===== config.mk =====
export PLATFORM = ihp-sg13g2
export DESIGN_NAME = intt_8point_engine
export DESIGN_NICKNAME = d
export VERILOG_FILES = /design/src/rtl/ntt_pkg.sv /design/src/rtl/intt_gs_butterfly.sv /design/src/rtl/intt_8point_engine.sv
export SDC_FILE = /design/constraint.sdc
export NUM_CORES = 2
export LEC_CHECK = 0
export ABC_AREA = 0
export BUFFER_PORTS_ARGS = -buffer_cell sg13g2_buf_2
export CAP_MARGIN = 20
export CORE_ASPECT_RATIO = 0.5
export CORE_MARGIN = 20
export CORE_UTILIZATION = 57
export DETAILED_ROUTE_END_ITERATION = 16
export PLACE_DENSITY = 0.85
export SETUP_SLACK_MARGIN = 0.4
export SLEW_MARGIN = 20
export SYNTH_ARGS = -nofsm -noshare
export SYNTH_HDL_FRONTEND = slang
export SYNTH_SLANG_ARGS = --single-unit

===== constraint.sdc =====
create_clock -name clk -period 19.8 [get_ports clk]
set_input_delay 3.96 -clock clk [delete_from_list [all_inputs] [get_ports clk]]
set_output_delay 3.96 -clock clk [all_outputs]
set_load 0.01 [all_outputs]

===== src/rtl/ntt_pkg.sv =====
// Shared widths, coefficient type and controller states for the 8-point inverse NTT engine.
package ntt_pkg;

   localparam int DATA_W = 8;
   localparam int N      = 8;
   localparam int LOG_N  = 3;
   localparam int N_TW   = N / 2;

   typedef logic [DATA_W-1:0] coeff_t;

   typedef enum logic [1:0] {
      IDLE  = 2'd0,
      BFLY  = 2'd1,
      SCALE = 2'd2,
      DONE  = 2'd3
   } state_t;

endpackage


===== src/rtl/intt_gs_butterfly.sv =====
// Combinational Gentleman-Sande butterfly: a' = a+b, b' = (a-b)*w, all reduced by mod.
module intt_gs_butterfly
   import ntt_pkg::*;
(
   input  logic [DATA_W-1:0] a,
   input  logic [DATA_W-1:0] b,
   input  logic [DATA_W-1:0] w,
   input  logic [DATA_W-1:0] mod,
   output logic [DATA_W-1:0] a_out,
   output logic [DATA_W-1:0] b_out
);

   logic [DATA_W:0]     sum;
   logic [DATA_W:0]     diff;
   logic [2*DATA_W:0]   prod;
   logic [DATA_W:0]     sum_red;
   logic [2*DATA_W:0]   prod_red;

   // Adding mod before subtracting keeps the difference non-negative in 9 bits.
   assign sum      = {1'b0, a} + {1'b0, b};
   assign diff     = {1'b0, a} + {1'b0, mod} - {1'b0, b};
   assign prod     = (2*DATA_W+1)'(diff) * (2*DATA_W+1)'(w);
   assign sum_red  = sum % {1'b0, mod};
   assign prod_red = prod % (2*DATA_W+1)'(mod);

   assign a_out = sum_red[DATA_W-1:0];
   assign b_out = prod_red[DATA_W-1:0];

endmodule


===== src/rtl/intt_8point_engine.sv =====
// 8-point inverse NTT: latches a bundle, runs 12 in-place GS butterflies, scales by n_inv,
// then holds the result until the consumer accepts it.
//
// state | meaning
// IDLE  | waiting for a bundle, in_ready high
// BFLY  | one butterfly per cycle, 3 stages x 4 pairs
// SCALE | one element multiplied by n_inv per cycle
// DONE  | result presented, waiting for out_ready
module intt_8point_engine
   import ntt_pkg::*;
(
   input  logic                          clk,
   input  logic                          rst,
   input  logic                          in_valid,
   output logic                          in_ready,
   input  logic [N-1:0][DATA_W-1:0]      data_in,
   input  logic [N_TW-1:0][DATA_W-1:0]   omegas_inv,
   input  logic [DATA_W-1:0]             n_inv,
   input  logic [DATA_W-1:0]             mod,
   output logic                          out_valid,
   input  logic                          out_ready,
   output logic [N-1:0][DATA_W-1:0]      data_out,
   output logic                          busy
);

   state_t                        state_q, state_d;
   logic [1:0]                    stage_q, pair_q;
   logic [LOG_N-1:0]              scale_idx_q;
   logic [N-1:0][DATA_W-1:0]      x_q;
   logic [N_TW-1:0][DATA_W-1:0]   om_q;
   logic [DATA_W-1:0]             n_inv_q, mod_q;
   logic                          out_valid_q;
   logic [N-1:0][DATA_W-1:0]      data_out_q;

   logic [LOG_N-1:0]              idx_a, idx_b;
   logic [DATA_W-1:0]             tw, bf_a_out, bf_b_out, scaled;
   logic [2*DATA_W-1:0]           scale_prod, scale_red;
   logic                          bfly_last, scale_last;

   assign bfly_last  = (stage_q == 2'd2) && (pair_q == 2'd3);
   assign scale_last = (scale_idx_q == LOG_N'(N-1));

   // Pair addressing: distance 4, then 2, then 1 between butterfly operands.
   always_comb begin
      idx_a = '0;
      idx_b = '0;
      tw    = om_q[0];
      case (stage_q)
         2'd0: begin
            idx_a = {1'b0, pair_q};
            idx_b = {1'b1, pair_q};
            tw    = om_q[pair_q];
         end
         2'd1: begin
            idx_a = {pair_q[1], 1'b0, pair_q[0]};
            idx_b = {pair_q[1], 1'b1, pair_q[0]};
            tw    = om_q[{pair_q[0], 1'b0}];
         end
         default: begin
            idx_a = {pair_q, 1'b0};
            idx_b = {pair_q, 1'b1};
            tw    = om_q[0];
         end
      endcase
   end

   intt_gs_butterfly u_bfly (
      .a     (x_q[idx_a]),
      .b     (x_q[idx_b]),
      .w     (tw),
      .mod   (mod_q),
      .a_out (bf_a_out),
      .b_out (bf_b_out)
   );

   assign scale_prod = (2*DATA_W)'(x_q[scale_idx_q]) * (2*DATA_W)'(n_inv_q);
   assign scale_red  = scale_prod % (2*DATA_W)'(mod_q);
   assign scaled     = scale_red[DATA_W-1:0];

   always_ff @(posedge clk or posedge rst) begin
      if (rst) state_q <= IDLE;
      else     state_q <= state_d;
   end

   always_comb begin
      state_d  = state_q;
      in_ready = 1'b0;
      busy     = 1'b0;
      case (state_q)
         IDLE: begin
            in_ready = 1'b1;
            if (in_valid) state_d = BFLY;
         end
         BFLY: begin
            busy = 1'b1;
            if (bfly_last) state_d = SCALE;
         end
         SCALE: begin
            busy = 1'b1;
            if (scale_last) state_d = DONE;
         end
         DONE: begin
            if (out_ready) state_d = IDLE;
         end
         default: state_d = IDLE;
      endcase
   end

   always_ff @(posedge clk or posedge rst) begin
      if (rst) begin
         stage_q     <= '0;
         pair_q      <= '0;
         scale_idx_q <= '0;
         x_q         <= '0;
         om_q        <= '0;
         n_inv_q     <= '0;
         mod_q       <= '0;
         out_valid_q <= 1'b0;
         data_out_q  <= '0;
      end else begin
         case (state_q)
            IDLE: begin
               if (in_valid) begin
                  x_q         <= data_in;
                  om_q        <= omegas_inv;
                  n_inv_q     <= n_inv;
                  mod_q       <= mod;
                  stage_q     <= '0;
                  pair_q      <= '0;
                  scale_idx_q <= '0;
               end
            end
            BFLY: begin
               x_q[idx_a] <= bf_a_out;
               x_q[idx_b] <= bf_b_out;
               pair_q     <= pair_q + 2'd1;
               if (bfly_last)           stage_q <= '0;
               else if (pair_q == 2'd3) stage_q <= stage_q + 2'd1;
            end
            SCALE: begin
               x_q[scale_idx_q] <= scaled;
               scale_idx_q      <= scale_idx_q + LOG_N'(1);
               // The last scaled element bypasses x_q so the result is complete on entry to DONE.
               if (scale_last) begin
                  out_valid_q        <= 1'b1;
                  data_out_q         <= x_q;
                  data_out_q[N-1]    <= scaled;
               end
            end
            DONE: begin
               if (out_ready) out_valid_q <= 1'b0;
            end
            default: ;
         endcase
      end
   end

   assign out_valid = out_valid_q;
   assign data_out  = data_out_q;

endmodule


; ---- Word level (Yosys, flattened, before mapping)
; Cells that the tools add are included.
; W data, S select, Z words.
[word_totals]
register_bits = 186
latch_bits = 0
n_memories = 0
word_cells = 118
mem_bits_ro = 0
ram_bits = 0
[op_classes]
bitwise = 0
n_reduce_logical = 19
mux = 41
n_eq_ne = 12
div_mod_pow = 3
add_sub_neg = 6
shifts = 0
magnitude_cmp = 8
multipliers = 2
[op_table]
columns = op, n
row1 = $bwmux W64, 3
row2 = $pmux W64 S3, 1
row3 = $bmux W8 S3, 3
row4 = $demux W8 S3, 3
row5 = $mux W8, 9
row6 = $mux W64, 1
row7 = $add A8 B8 Y9, 2
row8 = $pmux W3 S2, 3
row9 = $mod A17 B8 Y17, 1
row10 = $mul A9 B8 Y17, 1
row11 = $bmux W8 S2, 1
row12 = $mod A16 B8 Y16, 1
row13 = $mul A8 B8 Y16, 1
row14 = $pmux W8 S2, 1
row15 = $mux W2, 7
row16 = $lt A3 B4 Y1 const B, 3
row17 = $reduce_and A2 Y1, 5
row18 = $ge A3 B1 Y1 const B, 3
row19 = $mod A9 B8 Y9, 1
row20 = $sub A9 B8 Y9, 1
row21 = $eq A2 B2 Y1 const B, 4
row22 = $ne A2 B2 Y1 const B, 4
row23 = $pmux W2 S2, 2
row24 = $pmux W2 S4, 1
row25 = 16 further kinds, 29

; ---- Depth between registers and ports, before layout
[logic_depth]
depth_word = 10
ltp_mapped = 180
ltp_nobuf = 126

; ---- Modules after synthesis
; A second synthesis with hierarchy kept.
[hier_totals]
cells_unflattened = 6360
hier_area_um2 = 72021.5
[modules_own_cells]
columns = module, area_per_inst_um2, cells_each, seq_area_each_um2, n_inst
row1 = intt_8point_engine, 44204.1, 3621, 9111.9, 1
row2 = intt_gs_butterfly, 27817.4, 2739, 0.0, 1

; ---- Least setup slack after synthesis
; Ideal clock, no wire load.
[synth_path]
kind = register to register
startpoint = register stage_q[0]
endpoint = register x_q[29] (netlist name)
path_stages_with_launch = 174
synth_period_minus_slack_ns = 18.828
t_required_ns = 19.676
setup_ns = 0.124
path_buffers = 47
arrival_time_ns = 18.703
path_slack_ns = 0.972
path_cell_list = dfrbpq_1 buf_16 nand2b_2 buf_4 o21ai_1 buf_4 buf_16 a22oi_1 nand4_1 buf_2 xnor2_1 xnor2_1 a221oi_1 buf_4 o21ai_1 buf_4 a21o_2 a221oi_1 [138 not listed] a221oi_1 nor4_2 nand2_2 a21o_2 buf_4 a21oi_2 a21oi_1 or2_1 buf_4 a22oi_1 buf_8 nand2_2 xnor2_1 buf_8 a221oi_1 inv_1 a221oi_1 o21ai_1
[synth_between]
elab_chain_cells = 10
elab_cells_between_ends = 28
[synth_lines]
columns = item, line_no
row1 = "start, declared", intt_8point_engine.sv:27  ; logic [1:0] stage_q, pair_q;
row2 = "start signal, assigned", intt_8point_engine.sv:138  ; else if (pair_q == 2'd3) stage_q <= stage_q + 2'd1;
row3 = $eq A2 B1 Y1 / $logic_not A2 Y1 (equally long branches), intt_8point_engine.sv:48  ; case (stage_q)
row4 = $pmux W3 S2, intt_8point_engine.sv:48
row5 = $bmux W8 S3, intt_8point_engine.sv:68  ; .a (x_q[idx_a]),
row6 = $mux W8 (not written as such), intt_8point_engine.sv:68
row7 = $add A8 B8 Y9, intt_gs_butterfly.sv:21  ; assign diff = {1'b0, a} + {1'b0, mod} - {1'b0, b};
row8 = $sub A9 B8 Y9, intt_gs_butterfly.sv:21
row9 = $mul A9 B8 Y17, intt_gs_butterfly.sv:22  ; assign prod = (2*DATA_W+1)'(diff) * (2*DATA_W+1)'(w);
row10 = $mod A17 B8 Y17, intt_gs_butterfly.sv:24  ; assign prod_red = prod % (2*DATA_W+1)'(mod);
row11 = $bwmux W64 *, intt_8point_engine.sv:135  ; x_q[idx_b] <= bf_b_out;
row12 = $pmux W64 S3 *, intt_8point_engine.sv:121  ; case (state_q)
row13 = "end signal, assigned", intt_8point_engine.sv:124  ; x_q <= data_in;
row14 = "end signal, assigned by index", intt_8point_engine.sv:134  ; x_q[idx_a] <= bf_a_out;
row15 = "end signal, assigned by index", intt_8point_engine.sv:135
row16 = "end, declared", intt_8point_engine.sv:29  ; logic [N-1:0][DATA_W-1:0] x_q;
; Every way passes the cells marked *; elsewhere a longest branch is shown, timed or not. The select of a mux whose other input is x is not followed.
; A chain may end at the register's enable or synchronous reset.

; ---- Worst setup path after layout
[layout_path]
startpoint = register stage_q[0]
endpoint = register x_q[25] (netlist name)
; Same word-level chain as after synthesis.

==> impl_metrics.ini <==
[sta]
max_freq_ghz = 0.0480
fanout_violations = 1
hold_viol_final = 0
maxSlewHeadroom = 0.740
skew_ps = 16.8
slew_viol_final = 0
rsz0062_at_grt = true
timing.final.crit_share = 1.05
setup_viol = 68
totalNegativeSetupSlack_ps = -39140
setup_slack_ps = -1020
holdWs_ps = 278
finalCriticalPeriod_ps = 20820
tightest_slew_ps = 653

[cells_and_area]
utilization = 0.558
fillCellCount = 7870
final_cell_mix = 1067 x buf_1, 707 x o21ai_1, 681 x nand2_1
stdcell_count = 7089
area_growth_pct = -3.66
fin_nets = 7201
diodes = 0
final_common_cell = buf_1
drive_gt1_frac = 0.123

[synthesis]
synth_fp_nets = 6644
synth_top_flop_cell = dfrbpq_1
yosysWarnings = 1
synth_cells = 6528
syn_avg_cell_area_um2 = 12.6
synth_top_area_frac = 0.111
synthTopCellsByArea = dfrbpq_1 11%, o21ai_1 7.8%, xnor2_1 7.5%
ys_types = 51
ys_seq_elements = 186
syn_area_um2 = 82300
synth_top_area_cell = dfrbpq_1
synth_seq_area_share = 0.111

[routing]
drc = 0
viasPerCell = 7.41
wl_um = 219000
drt-pass1-iter-count = 6
wl_per_cell_um = 31.0
num_vias = 52500
drtIter0Drc = 5824
drtAntennaViolNets = 0

[outcome]
status = complete, but fails checks
violations = max-fanout violations, negative setup slack

[worst_hold_path]
holdCritStartpoint = data_out[9]$_DFFE_PP0P_
hold_class = reg -> reg

[die]
num_io_pins = 183
die_h_um = 309
tapCellCount = 0
die_w_um = 577
die_area_um2 = 178000
rows = 70
start_util = 0.579
core_um2 = 142000

[global_routing]
antenna_found_initial = 0
grt.total_usage = 0.149
grt_pass1_vias = 46400
globalRouteOverflowTotal = 0
grt_max_degree = 17
grt_pass1_wl_um = 322000

[place]
numPortBuffers = 182
place_congestion = 0.630
placed_cells = 6622
hpwl_um = 166000

[worst_setup_path]
required_ps = 19970
cpPeakStageDelay_ps = 300
startpoint = stage_q[0]$_DFFE_PP0P_
worstSetupPathType = reg -> reg
crit_path_start_kind = flop
slowest_stage = o21ai_1
r2r-start = stage_q[0]$_DFFE_PP0P_
critical_path_arrival_ps = 20980
end_kind = flop
crit_top_cell = buf_1
path_max_fanout = 7

[clocking]
cts_tree = built
clock-sinks = 186
cts-root-buf = buf_16
cts_max_level = 5
cts.reportedPaths.clkPinSlew_ps = 30
insertion_delay_ps = 300
cts_hold_buf = 0
cts_max_path_buffers = 3
cts_inserted_buffers = 49

[flow_run]
cap_violations = 0
[metrics by stage]
step           area (um2)  setup slack (ps)
2_1_floorplan       82300               972
3_3_place_gp        73100             -5.13
3_5_place_dp        73100              -830
4_1_cts             78500               403
5_1_grt             79300             -2240
6_report            79300             -1020
[cell type report]
type / count / area, um2 / share of cell area
inverter: 219 / 1360 / 0.0171
timing repair buffer: 1456 / 11700 / 0.148
multi-input combinational: 5173 / 54800 / 0.691
clock inverter: 6 / 32.7 / 0.000412
sequential: 186 / 9120 / 0.115
clock buffer: 49 / 2220 / 0.0280
[metal layers]
layer	track usage	up-vias	part of all wire	routed length [um]
Metal1	-	23600	-	-
Metal2	0.344	23500	0.39	86700
Metal3	0.223	4915	0.41	89800
Metal4	0.0416	458	0.18	39800
Metal5	0.00272	-	0.014	3160
[state kept, by name, summed over array words and instances, names as in the netlist]
signal and count:
out_valid 1, om_q 32, data_out 64, state_q 2, n_inv_q 8, stage_q 2
pair_q 2, x_q 64, scale_idx_q 3, mod_q 8
[logic make-up after synthesis]
group	count (synthesis)	synth area share
buffers and inverters	1169	0.227
muxes	230	0.0531
xor gates and xnor gates	529	0.0933
and+or+nand+nor	2568	0.279
AOI/OAI and AO/OA	1846	0.237
DFF	186	0.111
[worst paths after layout]
check | to | slack, ps | cells after the start
min in group asynchronous | data_out[44]$_DFFE_PP0P_ | 3990 | 2
max in group asynchronous | mod_q[1]$_DFFE_PP0P_ | 13980 | 10
max reg2reg | x_q[25]$_DFFE_PP0P_ | -1020 | 171
max | x_q[25]$_DFFE_PP0P_ | -1020 | 171
min | data_out[9]$_DFFE_PP0P_ | 280 | 2
min reg2reg | data_out[9]$_DFFE_PP0P_ | 280 | 2
[worst max-delay path, delay by kind of cell, from the launching register on]
| family | cells | cell delay, ps |
|---|---|---|
| xor gates and xnor gates | 13 | 1900 |
| buffers and inverters | 54 | 5410 |
| DFF | 1 | 230 |
| AOI/OAI and AO/OA | 62 | 8380 |
| and+or+nand+nor | 42 | 4690 |
[synthesized netlist by cell type, types with 8 or more instances]
| library cell | n |
|---|---|
| a21o_1 | 162 |
| a21o_2 | 19 |
| a21oi_1 | 450 |
| a21oi_2 | 80 |
| a221oi_1 | 226 |
| a22oi_1 | 202 |
| and2_1 | 181 |
| and2_2 | 14 |
| and3_1 | 44 |
| and3_2 | 15 |
| and4_1 | 38 |
| buf_1 | 237 |
| buf_16 | 117 |
| buf_2 | 103 |
| buf_4 | 244 |
| buf_8 | 245 |
| dfrbpq_1 | 186 |
| inv_1 | 184 |
| inv_2 | 21 |
| inv_4 | 9 |
| mux2_1 | 203 |
| mux2_2 | 19 |
| mux4_1 | 8 |
| nand2_1 | 691 |
| nand2_2 | 38 |
| nand2b_1 | 119 |
| nand2b_2 | 8 |
| nand3_1 | 250 |
| nand3b_1 | 35 |
| nand4_1 | 87 |
| nor2_1 | 503 |
| nor2_2 | 51 |
| nor2b_1 | 64 |
| nor3_1 | 162 |
| nor3_2 | 29 |
| nor4_1 | 49 |
| nor4_2 | 13 |
| o21ai_1 | 707 |
| or2_1 | 72 |
| or2_2 | 23 |
| or3_1 | 41 |
| or4_1 | 20 |
| xnor2_1 | 425 |
| xor2_1 | 104 |
[repair_timing]
action	4_1_cts	5_1_grt
pin swaps	235	141
setup buffers	339	73
cloned	0	0
resized for setup	119	49
endpoints found under the setup margin	72	72
Power is left out: the tool's default activity adds up to more than one toggle a clock period on the data nets, which glitch-free logic cannot reach.
